<file path="config.mk">
export PLATFORM = asap7
export DESIGN_NAME = int_bypass_network_flat
export DESIGN_NICKNAME = d
export VERILOG_FILES = /design/src/rtl/int_bypass_network_pkg.sv /design/src/rtl/int_bypass_network_if.sv /design/src/rtl/int_bypass_network_read_port.sv /design/src/rtl/int_bypass_network.sv /design/src/flat_wrapper.sv
export SDC_FILE = /design/constraint.sdc
export NUM_CORES = 1
export LEC_CHECK = 0
export BUFFER_PORTS_ARGS = -buffer_cell BUFx2_ASAP7_75t_R
export CAP_MARGIN = 10
export CORE_MARGIN = 1
export CORE_UTILIZATION = 35
export CORNER = TC
export DETAILED_ROUTE_END_ITERATION = 6
export PLACE_DENSITY_LB_ADDON = 0.3
export SLEW_MARGIN = 20
export SYNTH_ARGS = -nofsm -noshare
export SYNTH_HDL_FRONTEND = slang
export SYNTH_SLANG_ARGS = --single-unit
</file>
<file path="constraint.sdc">
# times in ps, capacitances in fF
create_clock -name clk -period 930 [get_ports clk]
set_input_delay 139.5 -clock clk [delete_from_list [all_inputs] [get_ports clk]]
set_output_delay 139.5 -clock clk [all_outputs]
set_load 0.5 [all_outputs]
</file>
<file path="src/rtl/int_bypass_network_pkg.sv">
// Shared types for the integer bypass network: the in-flight entry layout
// and the match rule used by every read port.
`ifndef XLEN
`define XLEN 32
`endif

package bypass_pkg;

    localparam int XLEN = `XLEN;
    localparam logic [4:0] REG_ZERO = 5'd0;

    typedef struct packed {
        logic            valid;
        logic [4:0]      rd;
        logic [XLEN-1:0] data;
        logic            data_ok;
    } bypass_entry_t;

    // x0 is hardwired, so it can never be a forwarding source.
    function automatic logic entry_matches(bypass_entry_t e, logic [4:0] sel);
        return e.valid && (sel != REG_ZERO) && (e.rd == sel);
    endfunction

endpackage

</file>
<file path="src/rtl/int_bypass_network_if.sv">
// Pipeline-side bus of the bypass network: producer, late fill, decode read
// ports and the register-file write.
interface int_bypass_network_if #(
    parameter int XLEN     = bypass_pkg::XLEN,
    parameter int NUM_READ = 2
);
    logic                     advance;
    logic                     flush;
    logic                     prod_valid;
    logic [4:0]               prod_rd;
    logic [XLEN-1:0]          prod_data;
    logic                     prod_data_ok;
    logic                     fill_valid;
    logic [XLEN-1:0]          fill_data;
    logic [NUM_READ*5-1:0]    rs_sel;
    logic [NUM_READ*XLEN-1:0] rf_data;
    logic [NUM_READ*XLEN-1:0] rs_data;
    logic [NUM_READ-1:0]      rs_fwd;
    logic                     stall;
    logic                     wb_valid;
    logic [4:0]               wb_rd;
    logic [XLEN-1:0]          wb_data;

    modport master (
        output advance, flush, prod_valid, prod_rd, prod_data, prod_data_ok,
               fill_valid, fill_data, rs_sel, rf_data,
        input  rs_data, rs_fwd, stall, wb_valid, wb_rd, wb_data
    );

    modport slave (
        input  advance, flush, prod_valid, prod_rd, prod_data, prod_data_ok,
               fill_valid, fill_data, rs_sel, rf_data,
        output rs_data, rs_fwd, stall, wb_valid, wb_rd, wb_data
    );
endinterface

</file>
<file path="src/rtl/int_bypass_network_read_port.sv">
// One decode read port: youngest-match priority over the in-flight entries,
// with a same-cycle bypass of late load data arriving at LOAD_STAGE.
module bypass_read_port
    import bypass_pkg::*;
#(
    parameter int DEPTH      = 3,
    parameter int LOAD_STAGE = 1
) (
    input  bypass_entry_t   ent [DEPTH],
    input  logic            fill_valid,
    input  logic [XLEN-1:0] fill_data,
    input  logic [4:0]      sel,
    input  logic [XLEN-1:0] rf_data,
    output logic [XLEN-1:0] data,
    output logic            fwd,
    output logic            hazard
);

    logic            hit;
    logic            hit_ok;
    logic            hit_load;
    logic [XLEN-1:0] hit_data;

    always_comb begin
        hit      = 1'b0;
        hit_ok   = 1'b0;
        hit_load = 1'b0;
        hit_data = '0;
        // Scan oldest to youngest so the youngest match overwrites.
        for (int k = DEPTH - 1; k >= 0; k--) begin
            if (entry_matches(ent[k], sel)) begin
                hit      = 1'b1;
                hit_ok   = ent[k].data_ok;
                hit_load = (k == LOAD_STAGE);
                hit_data = ent[k].data;
            end
        end

        data   = rf_data;
        fwd    = 1'b0;
        hazard = 1'b0;
        if (hit) begin
            if (hit_load && fill_valid && !hit_ok) begin
                data = fill_data;
                fwd  = 1'b1;
            end else if (hit_ok) begin
                data = hit_data;
                fwd  = 1'b1;
            end else begin
                hazard = 1'b1;
            end
        end
    end

endmodule

</file>
<file path="src/rtl/int_bypass_network.sv">
// Integer forwarding network: DEPTH-stage queue of in-flight results between
// execute and writeback, feeding NUM_READ decode ports and the rf write.
module int_bypass_network
    import bypass_pkg::*;
#(
    parameter int XLEN       = bypass_pkg::XLEN,
    parameter int DEPTH      = 3,
    parameter int NUM_READ   = 2,
    parameter int LOAD_STAGE = 1
) (
    input  logic                  clk,
    input  logic                  rst,
    int_bypass_network_if.slave   bus
);

    localparam logic LOAD_AT_RETIRE = (LOAD_STAGE == DEPTH - 1);

    bypass_entry_t   ent [DEPTH];
    bypass_entry_t   load_ent;
    logic            fill_hit;
    logic            retire_ok;
    logic [XLEN-1:0] port_data [NUM_READ];
    logic            port_fwd  [NUM_READ];
    logic            hazard    [NUM_READ];
    logic            any_hazard;

    // Entry at LOAD_STAGE as it looks once this cycle's fill is applied.
    always_comb begin
        fill_hit = bus.fill_valid && ent[LOAD_STAGE].valid && !ent[LOAD_STAGE].data_ok;
        load_ent = ent[LOAD_STAGE];
        if (fill_hit) begin
            load_ent.data    = bus.fill_data;
            load_ent.data_ok = 1'b1;
        end
    end

    // Only the valid bits are reset; payload is qualified by them.
    always_ff @(posedge clk or posedge rst) begin
        if (rst) begin
            for (int k = 0; k < DEPTH; k++) ent[k].valid <= 1'b0;
        end else if (bus.flush) begin
            for (int k = 0; k < DEPTH; k++) ent[k].valid <= 1'b0;
        end else if (bus.advance) begin
            ent[0] <= '{valid:   bus.prod_valid && (bus.prod_rd != REG_ZERO),
                        rd:      bus.prod_rd,
                        data:    bus.prod_data,
                        data_ok: bus.prod_data_ok};
            for (int k = 1; k < DEPTH; k++) begin
                ent[k] <= (k - 1 == LOAD_STAGE) ? load_ent : ent[k-1];
            end
        end else begin
            ent[LOAD_STAGE] <= load_ent;
        end
    end

    for (genvar i = 0; i < NUM_READ; i++) begin : g_port
        bypass_read_port #(
            .DEPTH      (DEPTH),
            .LOAD_STAGE (LOAD_STAGE)
        ) u_port (
            .ent        (ent),
            .fill_valid (bus.fill_valid),
            .fill_data  (bus.fill_data),
            .sel        (bus.rs_sel[i*5 +: 5]),
            .rf_data    (bus.rf_data[i*XLEN +: XLEN]),
            .data       (port_data[i]),
            .fwd        (port_fwd[i]),
            .hazard     (hazard[i])
        );
    end

    always_comb begin
        bus.rs_data = '0;
        bus.rs_fwd  = '0;
        any_hazard  = 1'b0;
        for (int i = 0; i < NUM_READ; i++) begin
            bus.rs_data[i*XLEN +: XLEN] = port_data[i];
            bus.rs_fwd[i]               = port_fwd[i];
            any_hazard                  = any_hazard | hazard[i];
        end
    end

    // A load at the retire slot can still be completed by a fill this cycle.
    assign retire_ok    = LOAD_AT_RETIRE ? load_ent.data_ok : ent[DEPTH-1].data_ok;
    assign bus.wb_valid = bus.advance && !bus.flush && ent[DEPTH-1].valid &&
                          (ent[DEPTH-1].rd != REG_ZERO);
    assign bus.wb_rd    = ent[DEPTH-1].rd;
    assign bus.wb_data  = LOAD_AT_RETIRE ? load_ent.data : ent[DEPTH-1].data;
    assign bus.stall    = any_hazard || (ent[DEPTH-1].valid && !retire_ok);

    a_no_advance_in_stall : assert property (
        @(posedge clk) disable iff (rst) !(bus.advance && bus.stall))
        else $error("int_bypass_network: advance asserted while stalled");

    a_retire_has_data : assert property (
        @(posedge clk) disable iff (rst) !(bus.wb_valid && !retire_ok))
        else $error("int_bypass_network: retiring an entry without data");

endmodule
</file>
<file path="src/flat_wrapper.sv">
// flat-port wrapper written by rule: the top's interface ports become plain ports
module int_bypass_network_flat import bypass_pkg::*;
#(
    parameter int XLEN       = bypass_pkg::XLEN,
    parameter int DEPTH      = 3,
    parameter int NUM_READ   = 2,
    parameter int LOAD_STAGE = 1
)
  (clk, rst, bus_advance, bus_flush, bus_prod_valid, bus_prod_rd, bus_prod_data, bus_prod_data_ok, bus_fill_valid, bus_fill_data, bus_rs_sel, bus_rf_data, bus_rs_data, bus_rs_fwd, bus_stall, bus_wb_valid, bus_wb_rd, bus_wb_data);
  int_bypass_network_if #(.XLEN(XLEN), .NUM_READ(NUM_READ)) bus_i ();
  input  logic clk;
  input  logic rst;
  input wire logic [$bits(bus_i.advance)-1:0] bus_advance;
  input wire logic [$bits(bus_i.flush)-1:0] bus_flush;
  input wire logic [$bits(bus_i.prod_valid)-1:0] bus_prod_valid;
  input wire logic [$bits(bus_i.prod_rd)-1:0] bus_prod_rd;
  input wire logic [$bits(bus_i.prod_data)-1:0] bus_prod_data;
  input wire logic [$bits(bus_i.prod_data_ok)-1:0] bus_prod_data_ok;
  input wire logic [$bits(bus_i.fill_valid)-1:0] bus_fill_valid;
  input wire logic [$bits(bus_i.fill_data)-1:0] bus_fill_data;
  input wire logic [$bits(bus_i.rs_sel)-1:0] bus_rs_sel;
  input wire logic [$bits(bus_i.rf_data)-1:0] bus_rf_data;
  output wire logic [$bits(bus_i.rs_data)-1:0] bus_rs_data;
  output wire logic [$bits(bus_i.rs_fwd)-1:0] bus_rs_fwd;
  output wire logic [$bits(bus_i.stall)-1:0] bus_stall;
  output wire logic [$bits(bus_i.wb_valid)-1:0] bus_wb_valid;
  output wire logic [$bits(bus_i.wb_rd)-1:0] bus_wb_rd;
  output wire logic [$bits(bus_i.wb_data)-1:0] bus_wb_data;
  assign bus_i.advance = bus_advance;
  assign bus_i.flush = bus_flush;
  assign bus_i.prod_valid = bus_prod_valid;
  assign bus_i.prod_rd = bus_prod_rd;
  assign bus_i.prod_data = bus_prod_data;
  assign bus_i.prod_data_ok = bus_prod_data_ok;
  assign bus_i.fill_valid = bus_fill_valid;
  assign bus_i.fill_data = bus_fill_data;
  assign bus_i.rs_sel = bus_rs_sel;
  assign bus_i.rf_data = bus_rf_data;
  assign bus_rs_data = bus_i.rs_data;
  assign bus_rs_fwd = bus_i.rs_fwd;
  assign bus_stall = bus_i.stall;
  assign bus_wb_valid = bus_i.wb_valid;
  assign bus_wb_rd = bus_i.wb_rd;
  assign bus_wb_data = bus_i.wb_data;
  int_bypass_network #(.XLEN(XLEN), .DEPTH(DEPTH), .NUM_READ(NUM_READ), .LOAD_STAGE(LOAD_STAGE)) u_core (.clk(clk), .rst(rst), .bus(bus_i));
endmodule
</file>
Word level (Yosys, flattened, before mapping). Cells that the tools add are included.

Bitwise gates (word level): 3. Order comparisons: 0. Equality and inequality tests: 6. Multiply operators: 0. Reduce and logical (&&, ||, !) cells: 36. Add/sub/neg operators: 0. Multiplexer cells: 47. Shift operators: 0. Div/mod/pow operators: 0.

Operators with widths (number): two-way mux 32 bit (12); two-way mux 39 bit (3); two-way mux 33 bit (1); two-way mux 1 bit (31); equality test 5 bit (6); logical AND 1 bit (23); nonzero test 5 bit (4); zero test 1 bit (5); AND reduction 3 bit (1); inverter 1 bit (2); AND reduction 2 bit (1); nonzero test 2 bit (1); logical OR 1 bit (1); bitwise OR 1 bit (1).

ROM bits: 0. Bits in writable memories: 0. Word-level logic and storage cells: 104. Latch bits: 0. Bits of input ports: 150. Flip-flop bits (word level): 117. Output and inout bits: 105. Memories kept: 0.

Logic depth before layout (Yosys ltp). Gate-level depths: netlist of run 1.

Depth after elaboration: 12. Mapped depth: 11. Depth with buffers taken out: 6.

Modules after synthesis. A second synthesis of run 1 with hierarchy kept.

Cells, all modules: 1138. Area, all modules: 133.990 sq um.

By module, submodules not included: int_bypass_network (area each 76.691 sq um, cells an instance 602, sequential area each 34.380 sq um, times used 1); bypass_read_port (area each 28.650 sq um, cells an instance 268, sequential area each 0.000 sq um, times used 2).

Least setup slack after synthesis of run 1. Ideal clock, no wire load.

Path type: input to output. Start: in bus_rs_sel[5]. End: out bus_rs_fwd[1]. Cell stages on the path: 11. Required time: 790.5 ps. Slack: 372.8 ps. Buffers on the path: 5. Arrival time: 417.7 ps. Cells stage by stage: BUFx6f > OR5x1 > OA211x2 > BUFx6f > AND2x4 > AO221x1 > BUFx6f > AND2x4 > BUFx12f > AO21x1 > BUFx2.

Longest elaborated chain between the ends: 10. Elaborated cells between the ends (all ways): 24. Those cells by class: eq/ne: 3; mux: 11; reduce/logical: 10.

Ends and longest elaborated chain: start, declared (line flat_wrapper.sv:21) `input wire logic [$bits(bus_i.rs_sel)-1:0] bus_rs_sel;`; nonzero test 5 bit (line int_bypass_network_pkg.sv:21) `return e.valid && (sel != REG_ZERO) && (e.rd == sel);`; logical AND 1 bit (2 in series) (line int_bypass_network_pkg.sv:21); two-way mux 1 bit (3 in series) (line int_bypass_network_read_port.sv:31) `if (entry_matches(ent[k], sel)) begin`; zero test 1 bit (line int_bypass_network_read_port.sv:43) `if (hit_load && fill_valid && !hit_ok) begin`; logical AND 1 bit (line int_bypass_network_read_port.sv:43); two-way mux 1 bit (line int_bypass_network_read_port.sv:43); two-way mux 1 bit (*) (line int_bypass_network_read_port.sv:42) `if (hit) begin`; end, declared (line flat_wrapper.sv:24) `output wire logic [$bits(bus_i.rs_fwd)-1:0] bus_rs_fwd;`.

Every way passes the cells marked *; elsewhere a longest branch is shown, timed or not.

Worst setup path in the final report of run 1.
Start: reg u_core.ent[77] (netlist name). End: out bus_rs_data[27].

Longest elaborated chain between the ends: 8. Elaborated cells between the ends (all ways): 16. Those cells by class: mux: 11; reduce/logical: 5.

Ends and longest elaborated chain: logical AND 1 bit (*) (2 in series) (line int_bypass_network_pkg.sv:21); two-way mux 1 bit (2 in series) (line int_bypass_network_read_port.sv:31); logical AND 1 bit or zero test 1 bit (tied branches) (line int_bypass_network_read_port.sv:43); logical AND 1 bit (line int_bypass_network_read_port.sv:43); two-way mux 32 bit (line int_bypass_network_read_port.sv:43); two-way mux 32 bit (*) (line int_bypass_network_read_port.sv:42); end, declared (line flat_wrapper.sv:23) `output wire logic [$bits(bus_i.rs_data)-1:0] bus_rs_data;`.

Marks and branches as above.

==> flow_metrics.tcl, run 1 <==
set metrics [dict create \
    vias 12598 \
    setup_violations 0 \
    cts_hold_buffers 0 \
    yosys-top-cells-area "DFFHQNx1 (24%), OA21x2 (9.6%), BUFx2 (7.8%), AOI21x1 (6.4%), AO32x1 (5.7%)" \
    hold_path.class "reg -> reg" \
    pwr-share-clk_pct 33.3 \
    layout.cells.non_filler 1440 \
    end_kind "output pin" \
    n_fill_cell 1975 \
    dp_hpwl_mm 3.14 \
    grt_usage_pct 11.9 \
    min_delay_path_depth 1 \
    vias_per_cell 8.75 \
    netlist_area_um2 137 \
    cts_resized 0 \
    io_buffers 254 \
    synth_area_leader_cell "DFFHQNx1" \
    status "complete, no violations" \
    cts_post_setup_buffers_inserted 0 \
    synth_top_area_share_pct 24.3 \
    dieHeight_um 21.8 \
    grt_remaining_overflow 0 \
    tns_ps 0 \
    drive_gt1_share_pct 40.2 \
    ys_top_cells_by_count "BUFx2 (147), OA21x2 (129), DFFHQNx1 (114)" \
    drcViolationCount 0 \
    grt_pass1_vias 11396 \
    worst-path-max-fanout 33 \
    skew_ps 5.03 \
    cts_tree "built" \
    cts_sinks 117 \
    place.gp.congestion 0.577 \
    cts_buffers 17 \
    power_frac_seq_pct 40.5 \
    m2Wirelength_mm 1.83 \
    yosysSeqAreaShare_pct 25.1 \
    worst_slew_pin_slew_ps 236 \
    grt_max_degree 67 \
    crit_required_ps 791 \
    num_rows 72 \
    p_sw_share_pct 30.1 \
    drt-total-wl_mm 4.81 \
    drv_slew 0 \
    min_period_ps 778 \
    yosys_warnings 4 \
    fin_util_pct 40.5 \
    initial_core_util_pct 35.7 \
    placed_cells 1406 \
    rr_worst_depth 5 \
    drtIter0Drc 280 \
    dieWidth_um 21.8 \
    avgRoutedWirePerCell_um 3.34 \
    finalNetCount 1433 \
    regToRegStartpoint "u_core.ent[77]" \
    clock_path_buffers 2 \
    ys.flop_type "DFFHQNx1" \
    clkLatencyLatePin_ps 85 \
    ant_nets 0 \
    syn_avg_cell_area_um2 0.120 \
    rsz0062_at_grt "no" \
    startpoint_type "flip-flop" \
    ir_worst_vdd_mv 1.28 \
    grt_pass1_wl_mm 6.96 \
    cts_root_buf "BUFx4" \
    fin_crit_sh_pct 83.6 \
    core_area_um2 383 \
    ys_ff_latch 117 \
    yosysMostFrequentCell "BUFx2" \
    yosysUniqueCellTypes 33 \
    arrival_ps 638 \
    synthArstFlopShare_pct 2.56 \
    power_leakage_nw 136 \
    switchingPower_mw 0.174 \
    max_slew_margin_pct 26.2 \
    max_freq_ghz 1.29 \
    postSynthCellCount 1142 \
    r2r-end "u_core.ent[69]" \
    pwr-share-comb_pct 26.2 \
    p_per_area_nw_per_um2 3720 \
    first_pass_iters 4 \
    p_int_mw 0.404 \
    path_clk_slew_ps 14 \
    htreeDepth 4 \
    worstHoldStart "u_core.retire_ok" \
    dr_wl_m3_mm 2.23 \
    ios 255 \
    min_to "u_core.retire_ok" \
    antenna_cells 0 \
    max_cap_viol_count 0 \
    final-hold-violation-count 0 \
    syn_to_final_growth_pct 13.5 \
    wl_m4_um 541 \
    dieArea_um2 474 \
    rrSetupSlack_ps 391 \
    critPathKind "reg -> out" \
]
[cell type report]
cell class	count	area, um2	area share [%]
repair buffers	280	21.1	13.6
well taps	144	4.20	2.71
clock buffers	29	5.67	3.65
inverters	112	4.90	3.16
multi-input cells	752	84.6	54.5
clock inverters	3	0.219	0.141
tie cells	3	0.131	0.0845
flip-flops and latches	117	34.4	22.1
[power by group through the flow]
stage / Clock, mW / Sequential, mW / Combinational (mW)
finish: 0.192 / 0.234 / 0.151
global route: 0.199 / 0.236 / 0.159
CTS: 0.193 / 0.234 / 0.151
detailed placement: 0 / 0.238 / 0.151
global placement: 0 / 0.238 / 0.150
floorplan: 0 / 0.231 / 0.116
[layout by cell type, fill, tap and decap left out, types with 21 or more instances in the layout]
master	n
BUFx2	256
OA21x2	129
DFFHQNx1	114
INVx1	112
AND3x1	85
AOI21x1	75
OR3x1	71
AO32x1	67
NAND2x1	50
AO21x1	47
OA211x2	39
AOI221x1	35
AO221x1	30
AO22x1	30
AOI22x1	29
XOR2x2	28
BUFx3	21
[per-layer routing]
| metal | vias up | track usage [%] | part of all wire (%) |
|---|---|---|---|
| M4 | 196 | 3.62 | 11 |
| M6 | 0 | 0 | 0 |
| M5 | 0 | 3.68 | 4.4 |
| M7 | - | 0 | 0 |
| M2 | 6889 | 27.6 | 38 |
| M3 | 1034 | 23.2 | 46 |
| M1 | 4479 | - | - |
[critical path: stages, from the launching register on]
cell	delay, ps
DFFASRHQNx1	108
INVx1	50
AND3x1	53
AND2x2	84
AND3x1	108
BUFx3	59
AO221x1	36
OA21x2	22
BUFx2	18
[state kept, by name, indices dropped and copies added (netlist names)]
register            flops
u_core.bus.wb_rd        5
u_core.ent             79
u_core.bus.wb_data     32
u_core.retire_ok        1
[through the flow]
stage	total power [mW]	hold slack (ps)	cell area (um2)	worst slack, ps
2_1_floorplan	0.347	51.4	137	373
3_3_place_gp	0.388	53.0	149	179
3_5_place_dp	0.389	54.0	149	170
4_1_cts	0.579	54.8	155	154
5_1_grt	0.595	56.6	155	130
6_report	0.578	54.9	155	152
[cell families (layout without fill, tap and decap cells)]
family / after synthesis / in the layout / share of synthesized area, %
other: 1 / 3 / 0.0320
AO/OA/AOI/OAI: 484 / 484 / 42.8
AND/OR/NAND/NOR: 239 / 239 / 15.7
buffers and inverters: 272 / 424 / 13.0
flip-flops: 117 / 117 / 25.1
XOR/XNOR: 29 / 29 / 3.40
[worst max path at each step]
stage	start	endpoint
floorplan	bus_rs_sel[5]	bus_rs_fwd[1]
global placement	bus_rs_sel[3]	bus_rs_data[28]
detailed placement	bus_rs_sel[3]	bus_rs_data[27]
CTS	u_core.ent[77]	bus_rs_data[28]
global route	u_core.ent[77]	bus_rs_data[25]
finish	u_core.ent[77]	bus_rs_data[27]
(Power assumes the default switching activity.)
==> run 2: changes to the inputs <==
ABC_AREA = 1   (was not set)
clock period = 734 ps   (was 930 ps; I/O delays follow)
==> flow_metrics.tcl, run 2 <==
set metrics [dict create \
    status "complete, no violations" \
    drt-total-wl_mm 4.41 \
    yosysMostFrequentCell "NOR2x1" \
    vias_per_cell 7.33 \
    hold_path.class "in -> async" \
    largest_reg_flops 79 \
    yosys_warnings 4 \
    dieArea_um2 522 \
    skew_ps 4.63 \
    netlist_area_um2 152 \
    min_period_ps 711 \
    place_ws_ps 61.4 \
    cts_resized 0 \
    grt_max_degree 110 \
    io_buffers 254 \
    vias 12164 \
    startpoint_type "flip-flop" \
    finalNetCount 1645 \
    crit_slowest_cell "DFFHQNx1" \
    core_area_um2 427 \
    m2Wirelength_mm 1.79 \
    max_freq_ghz 1.41 \
    drtIter0Drc 160 \
    synth_top_area_share_pct 21.9 \
    ios 255 \
    dp_hpwl_mm 3.11 \
    regArea_um2 34.4 \
    grt_remaining_overflow 0 \
    setup_slack_ps 23.1 \
    worst_slew_pin_slew_ps 248 \
    final_cell_mix "BUFx2 (256), NOR2x1 (191), AO21x1 (161), NAND2x1 (154), INVx1 (129)" \
    place.gp.congestion 0.559 \
    crit_required_ps 624 \
    drv_slew 0 \
    max_slew_margin_pct 22.6 \
    syn_to_final_growth_pct 13.7 \
    cts_hold_buffers 0 \
    fin_util_pct 40.5 \
    slowest_delay_ps 82 \
    fin_crit_sh_pct 96.9 \
    avgRoutedWirePerCell_um 2.66 \
    ant_nets 0 \
    worst-path-max-fanout 27 \
    placed_cells 1626 \
    antenna_cells 0 \
    setup_violations 0 \
    cts_sinks 117 \
    ys_ff_latch 117 \
    multi_input_area_um2 100 \
    grt_usage_pct 10.1 \
    cp_cell_sequence "XOR2x2 > NAND2x1 > NOR2x1 > NAND2x2 > NAND2x2 > OAI21x1 > NOR2x2 > NOR3x1 > OAI21x1 > BUFx2" \
    cts_post_setup_buffers_inserted 0 \
    yosysSeqAreaShare_pct 22.6 \
    ir_worst_vdd_mv 1.81 \
    layout.cells.non_filler 1660 \
    first_pass_iters 3 \
    grt_pass1_wl_mm 6.54 \
    clkLatencyLatePin_ps 85 \
    initial_core_util_pct 35.6 \
    max_cap_viol_count 0 \
    yosysUniqueCellTypes 32 \
    regMostFlops "u_core.ent" \
    dieWidth_um 22.8 \
    ys_top_cells_by_count "NOR2x1 (191), AO21x1 (161), NAND2x1 (154)" \
    regToRegStartpoint "u_core.ent[77]" \
    arrival_ps 601 \
    cts_tree "built" \
    ys.flop_type "DFFHQNx1" \
    path_clk_slew_ps 15 \
    synth_area_leader_cell "DFFHQNx1" \
    cts_root_buf "BUFx4" \
    clock_path_buffers 2 \
    dr_wl_m3_mm 2.07 \
    yosys-top-cells-area "DFFHQNx1 (22%), NOR2x1 (11%), AO21x1 (9.3%), NAND2x1 (8.9%), OAI21x1 (6.4%)" \
    wl_m4_um 399 \
    htreeDepth 4 \
    final-hold-violation-count 0 \
    power_leakage_nw 148 \
    postSynthCellCount 1335 \
    p_per_area_nw_per_um2 4460 \
    n_fill_cell 2251 \
    syn_avg_cell_area_um2 0.114 \
    synthArstFlopShare_pct 2.56 \
    drcViolationCount 0 \
    rsz0062_at_grt "no" \
    rr_worst_depth 7 \
    critPathKind "reg -> out" \
    end_kind "output pin" \
    tns_ps 0 \
    cts_buffers 17 \
    rrSetupSlack_ps 354 \
    r2r-end "u_core.ent[47]" \
    grt_pass1_vias 11254 \
    drive_gt1_share_pct 27.7 \
    dieHeight_um 22.8 \
    final_common_cell "BUFx2" \
    num_rows 76 \
    maxUsedRoutingLayer "M5" \
]
run 2: changes by cell type in the layout (fill, tap and decap cells not counted), sizes merged, moves of 35 or more:
| cell | delta |
|---|---|
| OAI22 | +66 |
| NAND2 | +117 |
| NOR2 | +188 |
| OR3 | -69 |
| AOI21 | -40 |
| AO21 | +114 |
| OAI21 | +83 |
| AO32 | -66 |
| OA211 | -39 |
| AOI221 | -35 |
| NOR3 | +53 |
| OA21 | -90 |
run 2: how the worst max path moves through the flow:
stage / start / end / slack, ps / depth (start not counted)
global placement: bus_rs_sel[1] / bus_rs_data[28] / 70 / 12
detailed placement: bus_rs_sel[1] / bus_rs_data[28] / 61 / 12
floorplan: bus_rs_sel[2] / bus_rs_data[26] / 233 / 12
finish: u_core.ent[111] / bus_rs_data[28] / 23 / 10
CTS: u_core.ent[111] / bus_rs_data[28] / 27 / 10
global route: u_core.ent[111] / bus_rs_data[28] / 0.2 / 10
run 2: area by class of cell:
type / count / area share [%]
flip-flops and latches: 117 / 19.9
clock inverters: 5 / 0.270
well taps: 152 / 2.56
tie cells: 3 / 0.0759
clock buffers: 27 / 3.42
multi-input cells: 946 / 57.9
repair buffers: 277 / 12.4
inverters: 133 / 3.43
run 2: metal layers:
layer / GRT usage [%] / up-vias
M1: - / 4667
M2: 23.5 / 6635
M3: 19.8 / 709
M4: 3.33 / 153
M5: 2.61 / 0
M6: 0 / 0
M7: 0 / -
run 2: metrics by stage:
step,total power [mW],hold slack [ps],cell area [um2]
final,0.772,29.2,173
after global routing,0.796,22.8,173
after floorplan,0.473,63.0,152
after CTS,0.775,24.1,172
after detailed placement,0.516,65.2,166
after global placement,0.514,65.0,165
run 2: logic make-up (layout without fill, tap and decap cells):
| family | after synthesis | after routing | share of synthesized area [%] |
|---|---|---|---|
| simple gates | 516 | 516 | 33.9 |
| compound gates | 390 | 390 | 27.8 |
| buf+inv | 271 | 442 | 11.5 |
| flops | 117 | 117 | 22.6 |
| xor+xnor | 40 | 40 | 4.24 |
| other cells | 1 | 3 | 0.0288 |
run 2: critical path: cells and delay by family (launching register included):
kind	cells	cell delay, ps
buffers and inverters	1	21
flip-flops	1	82
AO/OA/AOI/OAI	2	46
XOR/XNOR	1	47
AND/OR/NAND/NOR	6	265
run 2: power by group:
part	total, mW	internal [mW]	leakage (nW)	switching, mW
clock network	0.261	0.172	9.48	0.0888
logic	0.218	0.114	112	0.104
registers	0.293	0.245	26.6	0.0474
==> run 3: changes to the inputs <==
PLACE_DENSITY_LB_ADDON = not set   (was 0.3)
==> flow_metrics.tcl, run 3 (same netlist as run 2, synthesis figures left out) <==
set metrics [dict create \
    report.power.total_mw 0.743 \
    startpoint_type "flip-flop" \
    cts_sinks 117 \
    dp_hpwl_mm 3.11 \
    max_freq_ghz 1.44 \
    finalNetCount 1644 \
    crit_required_ps 624 \
    power_frac_seq_pct 39.5 \
    skew_ps 4.92 \
    io_buffers 254 \
    rsz0062_at_grt "no" \
    grt_usage_pct 10.1 \
    end_kind "output pin" \
    cts_post_setup_buffers_inserted 0 \
    critPathKind "reg -> out" \
    fin_crit_sh_pct 94.3 \
    clock_path_buffers 2 \
    vias_per_cell 7.27 \
    final_cell_mix "BUFx2 (256), NOR2x1 (192), AO21x1 (161), NAND2x1 (154), INVx1 (128)" \
    cts_tree "built" \
    place.gp.congestion 0.546 \
    pwr-share-comb_pct 29.2 \
    grt_pass1_vias 11151 \
    worst_slew_pin_slew_ps 216 \
    grt_remaining_overflow 0 \
    cts_hold_buffers 0 \
    tns_ps 0 \
    drive_gt1_share_pct 27.7 \
    dieWidth_um 22.8 \
    hold_path.class "in -> async" \
    first_pass_iters 4 \
    drcViolationCount 0 \
    antenna_cells 0 \
    p_per_area_nw_per_um2 4320 \
    dieHeight_um 22.8 \
    clkLatencyLatePin_ps 85 \
    ios 255 \
    final-hold-violation-count 0 \
    core_area_um2 427 \
    p_sw_share_pct 32.4 \
    grt_pass1_wl_mm 6.50 \
    power_leakage_nw 146 \
    num_rows 76 \
    drtIter0Drc 150 \
    worst-path-max-fanout 37 \
    switchingPower_mw 0.241 \
    syn_to_final_growth_pct 13.0 \
    htreeDepth 4 \
    regMostFlops "u_core.ent" \
    initial_core_util_pct 35.6 \
    p_int_mw 0.502 \
    grt_max_degree 110 \
    min_period_ps 692 \
    final_common_cell "BUFx2" \
    max_cap_viol_count 0 \
    setup_violations 0 \
    arrival_ps 582 \
    max_slew_margin_pct 32.6 \
    vias 12060 \
    ir_worst_vdd_mv 1.50 \
    avgRoutedWirePerCell_um 2.70 \
    pwr-share-clk_pct 31.3 \
    cts_buffers 17 \
    cts_root_buf "BUFx4" \
    status "complete, no violations" \
    path_clk_slew_ps 15 \
    largest_reg_flops 79 \
    dieArea_um2 522 \
    drt-total-wl_mm 4.48 \
    ant_nets 0 \
    n_fill_cell 2241 \
    drv_slew 0 \
]
-- run 3: worst paths after layout --
| path | cells past startpoint | start | to | slack, ps |
|---|---|---|---|---|
| setup / recovery | 12 | u_core.ent[77] | bus_rs_data[48] | 42 |
| hold / removal | 2 | rst | u_core.ent[116] | 27 |
| setup reg to reg | 7 | u_core.ent[77] | u_core.ent[44] | 291 |
| hold reg to reg | 1 | u_core.ent[46] | u_core.ent[46] | 66 |
| max in group asynchronous | 2 | rst | u_core.ent[77] | 685 |
| min in group clk | 2 | bus_prod_data[5] | u_core.ent[84] | 45 |
-- run 3: critical path: stages, from the launching register on --
cell         delay [ps]
DFFASRHQNx1          76
INVx1                37
OAI21x1              16
NOR2x1               14
NAND2x1              16
NOR2x1               25
NAND2x2              53
NOR2x2               59
NAND3x2              54
INVx4                56
NAND2x1              34
OAI21x1              15
BUFx2                23
-- run 3: cell type report --
class / instances / area, um2 / share of cell area [%]
flip-flops and latches: 117 / 34.4 / 20.0
inverters: 133 / 5.95 / 3.46
clock inverters: 7 / 0.656 / 0.382
well taps: 152 / 4.43 / 2.58
tie cells: 3 / 0.131 / 0.0764
repair buffers: 275 / 21.1 / 12.3
clock buffers: 25 / 4.94 / 2.88
multi-input cells: 947 / 100 / 58.4
-- run 3: what timing repair did --
action,in CTS,in global routing
endpoints found under the setup margin,0,31
gates resized for setup,0,0
endpoints found under the hold margin,0,0
-- run 3: through the flow --
step	hold WS (ps)	instances	utilization [%]	instance area [um2]	setup slack, ps
3_5_place_dp	65.4	1625	38.8	166	61.4
3_3_place_gp	64.9	1625	38.8	166	72.2
5_1_grt	21.2	1659	40.3	172	3.87
6_report	27.0	1659	40.3	172	41.7
2_1_floorplan	63.0	1337	-	152	233
4_1_cts	22.6	1657	40.2	171	12.2
-- run 3: power groups by stage --
stage               Sequential [mW]  Combinational, mW  Clock, mW
finish                        0.293              0.217      0.232
global route                  0.296              0.229      0.242
CTS                           0.293              0.218      0.235
detailed placement            0.299              0.217          0
global placement              0.298              0.216          0
floorplan                     0.291              0.182          0
-- run 3: layer usage --
layer / GRT usage (%) / up-vias / wire length, um
M1: - / 4667 / -
M2: 22.8 / 6537 / 1770
M3: 20.3 / 690 / 2120
M4: 3.52 / 164 / 418
M5: 2.62 / 2 / 174
M6: 0 / 0 / 0
M7: 0 / - / 0
